## config.mk

```make
export PLATFORM = asap7
export DESIGN_NAME = hazard_control_unit
export DESIGN_NICKNAME = d
export VERILOG_FILES = /design/src/rtl/hazard_control_unit_pkg.sv /design/src/rtl/hazard_control_unit_compare.sv /design/src/rtl/hazard_control_unit.sv
export SDC_FILE = /design/constraint.sdc
export NUM_CORES = 1
export LEC_CHECK = 0
export BUFFER_PORTS_ARGS = -buffer_cell BUFx4_ASAP7_75t_R
export CAP_MARGIN = 20
export CORE_MARGIN = 1.2
export CORE_UTILIZATION = 53
export CORNER = WC
export DETAILED_ROUTE_END_ITERATION = 12
export PLACE_DENSITY = 0.9
export SLEW_MARGIN = 0
export SYNTH_ARGS = -nofsm -noshare
export SYNTH_HDL_FRONTEND = slang
export SYNTH_HIERARCHICAL = 1
export SYNTH_MINIMUM_KEEP_SIZE = 0
export SYNTH_SLANG_ARGS = --single-unit
```

## constraint.sdc

```tcl
# times in ps, capacitances in fF
create_clock -name clk -period 480 [get_ports clk]
set_input_delay 48 -clock clk [delete_from_list [all_inputs] [get_ports clk]]
set_output_delay 48 -clock clk [all_outputs]
set_load 2 [all_outputs]
```

## src/rtl/hazard_control_unit_pkg.sv

```systemverilog
// Shared pipeline definitions for the hazard controller and forwarding_unit.
package hazard_control_unit_pkg;

   localparam int unsigned REG_ADDR_W = 3;

   typedef enum logic [1:0] {
      RUN        = 2'd0,
      LOAD_STALL = 2'd1,
      MUL_WAIT   = 2'd2,
      FLUSH      = 2'd3
   } hcu_state_e;

endpackage

```

## src/rtl/hazard_control_unit_compare.sv

```systemverilog
// Combinational load-use detection: the load in EX writes a register read by ID.
module hazard_compare #(
   parameter int unsigned REG_ADDR_W = 3
) (
   input  logic [REG_ADDR_W-1:0] if_id_rs,
   input  logic [REG_ADDR_W-1:0] if_id_rt,
   input  logic [REG_ADDR_W-1:0] id_ex_rt,
   input  logic                  id_ex_mem_read,
   output logic                  load_use
);

   always_comb begin
      load_use = id_ex_mem_read & ((id_ex_rt == if_id_rs) | (id_ex_rt == if_id_rt));
   end

endmodule

```

## src/rtl/hazard_control_unit.sv

```systemverilog
// Pipeline sequencing: load-use stalls, multiply stalls, branch flushes and a
// saturating stall-cycle counter. Outputs are Mealy so hazards act in the detection cycle.
module hazard_control_unit
   import hazard_control_unit_pkg::*;
#(
   parameter int unsigned REG_ADDR_W      = hazard_control_unit_pkg::REG_ADDR_W,
   parameter int unsigned MUL_LATENCY     = 4,
   parameter int unsigned LOAD_USE_STALLS = 1,
   parameter int unsigned FLUSH_CYCLES    = 2,
   parameter int unsigned STALL_CNT_W     = 16
) (
   input  logic                   clk,
   input  logic                   reset,
   input  logic [REG_ADDR_W-1:0]  if_id_rs,
   input  logic [REG_ADDR_W-1:0]  if_id_rt,
   input  logic [REG_ADDR_W-1:0]  id_ex_rt,
   input  logic                   id_ex_mem_read,
   input  logic                   id_ex_mul_start,
   input  logic                   ex_branch_taken,
   output logic                   pc_write,
   output logic                   if_id_write,
   output logic                   id_ex_write,
   output logic                   if_id_flush,
   output logic                   id_ex_flush,
   output logic                   ex_mem_bubble,
   output logic                   mul_busy,
   output logic [STALL_CNT_W-1:0] stall_cycles
);

   localparam int unsigned CNT_W = ($clog2(MUL_LATENCY) < 2) ? 2 : $clog2(MUL_LATENCY);

   hcu_state_e       state;
   logic [CNT_W-1:0] cnt;
   logic             lu;

   hazard_compare #(
      .REG_ADDR_W (REG_ADDR_W)
   ) u_compare (
      .if_id_rs       (if_id_rs),
      .if_id_rt       (if_id_rt),
      .id_ex_rt       (id_ex_rt),
      .id_ex_mem_read (id_ex_mem_read),
      .load_use       (lu)
   );

   always_comb begin
      pc_write      = 1'b1;
      if_id_write   = 1'b1;
      id_ex_write   = 1'b1;
      if_id_flush   = 1'b0;
      id_ex_flush   = 1'b0;
      ex_mem_bubble = 1'b0;
      mul_busy      = 1'b0;
      if (reset) begin
         pc_write    = 1'b0;
         if_id_write = 1'b0;
         id_ex_write = 1'b0;
         if_id_flush = 1'b1;
         id_ex_flush = 1'b1;
      end else begin
         unique case (state)
            RUN: begin
               if (ex_branch_taken) begin
                  if_id_flush = 1'b1;
                  id_ex_flush = 1'b1;
               end else if (id_ex_mul_start) begin
                  pc_write      = 1'b0;
                  if_id_write   = 1'b0;
                  id_ex_write   = 1'b0;
                  ex_mem_bubble = 1'b1;
                  mul_busy      = 1'b1;
               end else if (lu) begin
                  pc_write    = 1'b0;
                  if_id_write = 1'b0;
                  id_ex_flush = 1'b1;
               end
            end
            LOAD_STALL: begin
               pc_write    = 1'b0;
               if_id_write = 1'b0;
               id_ex_flush = 1'b1;
            end
            MUL_WAIT: begin
               mul_busy = 1'b1;
               // cnt==0 is the release cycle: multiplier still busy, pipeline moves.
               if (cnt != '0) begin
                  pc_write      = 1'b0;
                  if_id_write   = 1'b0;
                  id_ex_write   = 1'b0;
                  ex_mem_bubble = 1'b1;
               end
            end
            FLUSH: begin
               if_id_flush = 1'b1;
               id_ex_flush = 1'b1;
            end
         endcase
      end
   end

   always_ff @(posedge clk) begin
      if (reset) begin
         state        <= RUN;
         cnt          <= '0;
         stall_cycles <= '0;
      end else begin
         if (!pc_write && (stall_cycles != '1)) begin
            stall_cycles <= stall_cycles + 1'b1;
         end
         case (state)
            RUN: begin
               if (ex_branch_taken) begin
                  if (FLUSH_CYCLES > 1) begin
                     state <= FLUSH;
                     cnt   <= CNT_W'(FLUSH_CYCLES - 2);
                  end
               end else if (id_ex_mul_start) begin
                  state <= MUL_WAIT;
                  cnt   <= CNT_W'(MUL_LATENCY - 2);
               end else if (lu && (LOAD_USE_STALLS > 1)) begin
                  state <= LOAD_STALL;
                  cnt   <= CNT_W'(LOAD_USE_STALLS - 2);
               end
            end
            default: begin
               if (cnt == '0) begin
                  state <= RUN;
               end else begin
                  cnt <= cnt - 1'b1;
               end
            end
         endcase
      end
   end

endmodule

```

; ---- Word-level counts from Yosys, hierarchy flattened
; Index checks and enable logic that the tools add are counted.
[classes]
add_sub_neg = 2
n_eq_ne = 8
n_mux = 32
bitwise = 2
n_reduce_logical = 9
[op_table]
columns = op, n
row1 = 2-to-1 mux 1 bit, 19
row2 = "adder 16 x 1 -> 16 bit, second input constant", 1
row3 = "inequality test 16 bit, second input constant", 1
row4 = 2-to-1 mux 2 bit, 7
row5 = case mux 1 bit (2 select lines), 5
row6 = == test 3 bit, 2
row7 = "== test 2 bit, second input constant", 2
row8 = zero test 2 bit, 2
row9 = AND reduction 2 bit, 2
row10 = nonzero test 2 bit, 2
row11 = "inequality test 3 bit, second input constant", 1
row12 = case mux 1 bit (3 select lines), 1
row13 = "== test 2 x 1 -> 1 bit, second input constant", 1
row14 = "inequality test 2 x 1 -> 1 bit, second input constant", 1
row15 = OR reduction 2 bit, 1
row16 = "subtractor 2 x 1 -> 2 bit, second input constant", 1
row17 = bitwise AND 1 bit, 1
row18 = logical AND 1 bit, 1
row19 = zero test 1 bit, 1
row20 = bitwise OR 1 bit, 1
[totals]
regBits = 20
in_bits = 14
out_inout_bits = 23
elab_cells = 56

; ---- Depth between registers and ports, before layout
; Gate-level depths: netlist of the first run.
[depth]
ltp_word = 10
mapped_depth = 10
ltp_nobuf = 8

; ---- By module
; The synthesis of the first run kept the hierarchy.
[modules_own_cells]
columns = mod, instances, cells_each, area_each_um2, seq_area_each_um2
row1 = hazard_control_unit, 1, 138, 17.117, 5.832
row2 = hazard_compare, 1, 11, 1.385, 0.000

; ---- Worst setup path after synthesis of the first run
; Ideal clock, no wire load.
[synth_timing]
path_kind = flip-flop to flip-flop
startpoint = register stall_cycles[2]
endpoint = register stall_cycles[1]
setup_time_ps = 7.9
arrival_time_ps = 452.8
required_time_ps = 472.1
path_slack_ps = 19.3
stages_incl_launch_ff = 8
n_path_buf = 2
synth_period_minus_slack_ps = 460.7
cell_sequence = DFFHQNx1 -> OR5x1 -> OR5x1 -> AND3x2 -> BUFx6f -> AO21x1 -> OA211x2 -> BUFx6f
[synth_via]
elab_chain_len = 2
[synth_rtl]
columns = element, line
row1 = from (decl), hazard_control_unit.sv:27  ; output logic [STALL_CNT_W-1:0] stall_cycles
row2 = from (signal assigned), hazard_control_unit.sv:108  ; stall_cycles <= stall_cycles + 1'b1;
row3 = inequality test 16 bit, hazard_control_unit.sv:107  ; if (!pc_write && (stall_cycles != '1)) begin
row4 = logical AND 1 bit, hazard_control_unit.sv:107
; Every way passes these cells.
; A chain may end at the register's enable or synchronous reset.

; ---- Worst setup path after layout of the first run
[layout_timing]
startpoint = register stall_cycles[9]
endpoint = register stall_cycles[2]
; The elaborated chain is that of the path after synthesis.

==> impl_metrics.py, run 1 <==
metrics = {
    "placed_design": {
        "place.gp.congestion": 0.488,
        "io_buffers": 36,
        "dpl.hpwl_um": 297,
        "place_area_um2": 23.2,
        "dp_cells": 227,
    },
    "drt": {
        "drt-initial-drc-count": 39,
        "drc": 0,
        "postRouteAntennaNets": 0,
        "avgRoutedWirePerCell_um": 1.52,
        "firstDrtPassIters": 2,
        "routed_wl_um": 350,
        "via_per_inst": 6.17,
        "vias": 1426,
    },
    "cells_and_area": {
        "diodes": 0,
        "n_fill_cell": 169,
        "fin_area_um2": 23.5,
        "drive_gt1_share_pct": 42.3,
        "syn2layout_area_growth_pct": 27.1,
        "nNetsFinal": 204,
        "final_cells": 231,
    },
    "sta": {
        "worst_slew_pin_slew_ps": 99.0,
        "finalSetupViolCount": 0,
        "tns_ps": 0,
        "hold_violations": 0,
        "finalCriticalPeriod_ps": 438,
        "max_freq_mhz": 2280,
        "rsz0062_at_grt": "false",
        "slew-limit-headroom_pct": 69.1,
        "finalClockSkew_ps": 5.93,
        "drv_slew": 0,
        "min_period_over_period_pct": 91.3,
    },
    "logic_synthesis": {
        "synthDistinctLibCells": 28,
        "synth_area_leader_cell": "DFFHQNx1",
        "synth_top_area_share_pct": 31.5,
        "synth_seq_cells": 20,
        "syn-num-nets": 163,
        "synth-warning-count": 33,
        "synthCells": 149,
        "syn-cell-area_um2": 18.5,
        "ys_seq_area_share_pct": 31.5,
        "synth_area_leaders": "DFFHQNx1 32%, AO21x1 6.1%, INVx1 5.2%, OA211x2 4.4%, AOI211x1 3.8%",
        "syn_area_per_cell_um2": 0.124,
    },
    "floorplanning": {
        "start_util_pct": 56.0,
        "num_io_pins": 37,
        "dieHeight_um": 8.31,
        "coreArea_um2": 33.1,
        "die_w_um": 8.31,
        "die_area_um2": 69.0,
        "rows": 21,
    },
    "global_route": {
        "grt_pass1_vias": 1400,
        "grt_pass1_wl_um": 592,
        "grt_max_degree": 16,
        "grt_overflow": 0,
        "grt.total_usage_pct": 6.57,
    },
    "clock_tree": {
        "cts_buffers": 3,
        "cts_buffer_depth": 2,
        "cts.sinks": 20,
        "root_buffer": "BUFx2",
        "htreeDepth": 1,
        "holdBufCountCts": 0,
        "cts_resized": 0,
        "cts_setup_buffers": 0,
        "clk_latency_ps": 70,
        "cts_tree": "built",
        "clkTransAtPathRegs_ps": 56,
    },
    "worst_setup_path": {
        "rr_worst_depth": 6,
        "slowest_stage": "DFFHQNx1",
        "critPathKind": "flop to flop",
        "end_kind": "flop",
        "crit_family": "simple AND/OR/NAND/NOR gates",
        "cp.required_ps": 556,
        "rrSetupSlack_ps": 42,
        "crit_chain": "OR5x1 -> OR5x1 -> NAND3x1 -> BUFx2 -> OAI21x1 -> OA211x2",
        "max_stage_delay_ps": 108,
        "crit_arrival_ps": 514,
        "startpoint_type": "flop",
        "cp_max_fo": 7,
        "crit-reg2reg-launch": "stall_cycles[9]",
        "path_buf_inv": 1,
        "rr_endpoint": "stall_cycles[2]",
        "crit_path_frequent_cell": "OR5x1",
    },
    "worst_hold_path": {
        "hold_depth": 2,
        "min_path_type": "input port to flop",
        "min_from": "reset",
        "holdPathEnd": "cnt[0]",
    },
    "power": {
        "powerDensity_nw_per_um2": 3700,
        "cellLeakagePower_uw": 0.325,
        "ir_drop_v": 0.00282,
    },
    "flow_run": {
        "drv_cap": 0,
    },
    "outcome": {
        "status": "completed",
    },
}
[metrics by stage]
stage               total power [µW]  hold slack, ps  setup WS [ps]  util, %
floorplan                       60.9            60.7           19.3        -
detailed placement              68.4            97.7           22.1     70.1
finish                          87.0            15.3           41.6     71.1
CTS                             87.1            13.9           41.1     71.1
global placement                67.9            96.8           28.7     70.1
global route                    89.4            13.2           29.4     71.1
[flip-flops by register name, summed over array words and instances (netlist names)]
name	cells
cnt	2
stall_cycles	16
state	2
[cells in the mapped netlist]
cell,count
NOR2x1,7
AO21x1,13
INVx1,22
DFFHQNx1,20
OR4x1,5
AOI221x1,1
BUFx6f,3
NOR3x1,3
NAND3x1,3
NAND2x1,6
AND3x2,1
BUFx2,7
OAI21x1,1
OR5x1,3
OR2x2,6
AND3x1,4
AND2x2,7
AOI21x1,4
AND4x1,2
AOI211x1,4
OAI22x1,1
AO211x2,1
OA21x2,6
AND5x1,1
XNOR2x1,4
XNOR2x2,2
OA211x2,7
OR3x1,5
[how the worst max path moves through the flow]
stage | slack [ps] | start | cells after the start | to
after floorplan | 19 | stall_cycles[2] | 7 | stall_cycles[1]
after global routing | 29 | state[1] | 4 | if_id_write
after CTS | 41 | id_ex_rt[0] | 8 | if_id_write
after global placement | 29 | id_ex_rt[0] | 9 | stall_cycles[13]
after detailed placement | 22 | id_ex_rt[0] | 9 | stall_cycles[14]
final | 42 | stall_cycles[9] | 6 | stall_cycles[2]
[cell families (layout without fill, tap and decap cells)]
| logic type | after synthesis | after routing | share of synthesized area (%) |
|---|---|---|---|
| flops | 20 | 20 | 31.5 |
| xor+xnor | 6 | 6 | 5.52 |
| simple gates | 53 | 53 | 28.7 |
| buf+inv | 32 | 72 | 10.3 |
| compound gates | 38 | 38 | 24.0 |
[layer usage]
layer / part of all wire [%] / GRT usage (%) / vias up / routed length [µm]
M1: - / - / 585 / -
M2: 35 / 13.5 / 735 / 122
M3: 48 / 13.3 / 88 / 169
M4: 11 / 2.60 / 18 / 40
M5: 5.1 / 2.76 / 0 / 18
M6: 0 / 0 / 0 / 0
M7: 0 / 0 / - / 0
[cell usage in the layout (no fill, tap or decap), types with 5 or more instances in the layout]
master    netlist  routed
NAND2x1         6       6
AND2x2          7       7
OR2x2           6       6
BUFx4           0      36
NOR2x1          7       7
DFFHQNx1       20      20
INVx1          22      22
AO21x1         13      13
OR3x1           5       5
OA21x2          6       6
BUFx2           7      13
OA211x2         7       7
OR4x1           5       5
[worst reg2reg max path: stages, from the launching register on]
cell,delay (ps)
DFFHQNx1,108
OR5x1,86
OR5x1,86
NAND3x1,42
BUFx2,51
OAI21x1,19
OA211x2,53
[layout make-up]
type	instances	area (µm²)	area share, %
clock buffers	4	0.335	1.43
inverters	22	0.962	4.09
multi-input cells	97	10.8	45.8
flip-flops and latches	20	5.83	24.8
well taps	42	1.22	5.21
repair buffers	46	4.40	18.7
[report_power, final]
part / internal (µW) / leakage, µW / switching (µW) / total (µW)
registers: 40.6 / 0.0516 / 1.09 / 41.7
clock network: 7.99 / 0.00471 / 12.3 / 20.3
logic: 12.9 / 0.268 / 11.7 / 24.9
Note: power is estimated with default switching activity, not from simulation.
==> inputs of run 2 (changes only) <==
--- a/config.mk
+++ b/config.mk
@@ -7,7 +7,7 @@
 export LEC_CHECK = 0
 export BUFFER_PORTS_ARGS = -buffer_cell BUFx4_ASAP7_75t_R
 export CAP_MARGIN = 20
-export CORE_MARGIN = 1.2
+export CORE_MARGIN = 1.5
 export CORE_UTILIZATION = 53
 export CORNER = WC
 export DETAILED_ROUTE_END_ITERATION = 12
==> impl_metrics.py, run 2 (synthesis gave the netlist of run 1 again) <==
metrics = {
    "outcome": {
        "status": "completed",
    },
    "worst_setup_path": {
        "crit_start": "state[1]",
        "crit_family": "flip-flops",
        "slowest_stage": "DFFHQNx1",
        "critPathKind": "flop to output pin",
        "startpoint_type": "flop",
        "cp_max_fo": 7,
        "crit_arrival_ps": 393,
        "end_kind": "output pin",
        "crit_chain": "NAND2x1 -> AO211x2 -> NAND2x1 -> BUFx4",
        "path_buf_inv": 1,
        "crit_path_frequent_cell": "NAND2x1",
        "cp.required_ps": 432,
        "max_stage_delay_ps": 99,
        "crit-reg2reg-launch": "stall_cycles[1]",
    },
    "sta": {
        "rsz0062_at_grt": "false",
        "finalClockSkew_ps": 7.02,
        "drv_slew": 0,
        "max_freq_mhz": 2270,
        "worst_slew_pin_slew_ps": 100,
        "slew-limit-headroom_pct": 68.7,
        "finalSetupViolCount": 0,
        "min_period_over_period_pct": 92.0,
        "finalCriticalPeriod_ps": 441,
        "tns_ps": 0,
        "hold_violations": 0,
    },
    "power": {
        "power.share.sequential_pct": 48.9,
        "pwr-share-clk_pct": 21.7,
        "swShare_pct": 30.1,
        "ir_drop_v": 0.00257,
        "p_int_uw": 59.3,
        "switchingPower_uw": 25.7,
        "cellLeakagePower_uw": 0.322,
        "powerDensity_nw_per_um2": 3650,
        "share_comb_of_total_power_pct": 29.4,
    },
    "cells_and_area": {
        "layout_common_cells": "36 x BUFx4, 22 x INVx1, 20 x DFFHQNx1",
        "seqCellArea_um2": 5.83,
        "fin_util_pct": 70.1,
        "drive_gt1_share_pct": 42.0,
        "largest_reg_flops": 16,
        "nNetsFinal": 203,
        "top_regs": "stall_cycles x16, cnt x2, state x2",
        "largest-register": "stall_cycles",
        "syn2layout_area_growth_pct": 26.5,
        "n_fill_cell": 168,
        "multi_input_area_um2": 10.8,
        "diodes": 0,
        "final_common_cell": "BUFx4",
    },
    "global_route": {
        "grt_pass1_wl_um": 612,
        "grt_max_degree": 16,
        "grt_overflow": 0,
        "grt.total_usage_pct": 5.94,
        "grt_pass1_vias": 1366,
    },
    "clock_tree": {
        "root_buffer": "BUFx2",
        "holdBufCountCts": 0,
        "cts_setup_buffers": 0,
        "cts_resized": 0,
        "clkTransAtPathRegs_ps": 58,
        "clk_latency_ps": 71,
        "cts_tree": "built",
        "cts_buffer_depth": 2,
        "cts_buffers": 3,
        "cts.sinks": 20,
        "htreeDepth": 1,
    },
    "floorplanning": {
        "rows": 21,
        "start_util_pct": 55.4,
        "die_area_um2": 79.4,
        "dieHeight_um": 8.91,
        "die_w_um": 8.91,
        "num_io_pins": 37,
        "coreArea_um2": 33.4,
    },
    "drt": {
        "avgRoutedWirePerCell_um": 1.62,
        "drt-initial-drc-count": 23,
        "vias": 1436,
        "postRouteAntennaNets": 0,
        "via_per_inst": 6.24,
        "wl_m3_um": 188,
        "drc": 0,
        "m2_length_um": 131,
        "routed_wl_um": 373,
        "firstDrtPassIters": 2,
        "wl_m4_um": 36,
        "highest_layer": "M5",
    },
    "worst_hold_path": {
        "min_from": "reset",
        "min_path_type": "input port to flop",
    },
    "flow_run": {
        "drv_cap": 0,
    },
    "placed_design": {
        "io_buffers": 36,
        "dpl.hpwl_um": 319,
        "place.gp.congestion": 0.501,
    },
}
-- run 2: cell types whose count changed in the layout (fill, tap and decap cells not counted), sizes merged --
cell / before / now
BUF: 50 / 48
INV: 22 / 23
-- run 2: routing by layer --
metal / track usage (%) / up-vias
M3: 12.4 / 82
M1: - / 583
M2: 11.8 / 751
M6: 0 / 0
M4: 2.29 / 20
M7: 0 / -
M5: 2.35 / 0
-- run 2: worst paths after layout --
path | end | slack, ps | depth (start not counted)
worst max register to register | stall_cycles[12] | 43 | 6
worst max-delay path | if_id_write | 39 | 4
worst min-delay path | stall_cycles[11] | 14 | 2
worst min register to register | stall_cycles[9] | 96 | 1
-- run 2: layout make-up --
cell class,instances,share of cell area [%]
Multi-Input combinational cell,97,46.0
Sequential cell,20,24.9
Timing Repair Buffer,45,18.5
Tap cell,42,5.23
Inverter,22,4.11
Clock buffer,3,0.935
Clock inverter,1,0.312
-- run 2: power by group through the flow --
| stage | Combinational [µW] | Sequential (µW) | Clock [µW] |
|---|---|---|---|
| final | 25.1 | 41.7 | 18.5 |
| after global routing | 26.2 | 41.9 | 20.0 |
| after CTS | 25.2 | 41.7 | 18.7 |
| after detailed placement | 25.2 | 43.4 | 0 |
| after global placement | 24.6 | 43.4 | 0 |
| after floorplan | 17.4 | 43.5 | 0 |
-- run 2: through the flow --
step	cell area (µm²)	power [µW]	setup slack (ps)	instances	hold slack, ps
finish	23.4	85.3	38.5	230	13.7
global route	23.4	88.1	25.7	230	8.52
CTS	23.4	85.6	39.5	230	11.0
detailed placement	23.1	68.6	23.5	226	97.1
global placement	23.1	68.0	29.1	226	96.1
floorplan	18.5	60.9	19.3	149	60.7
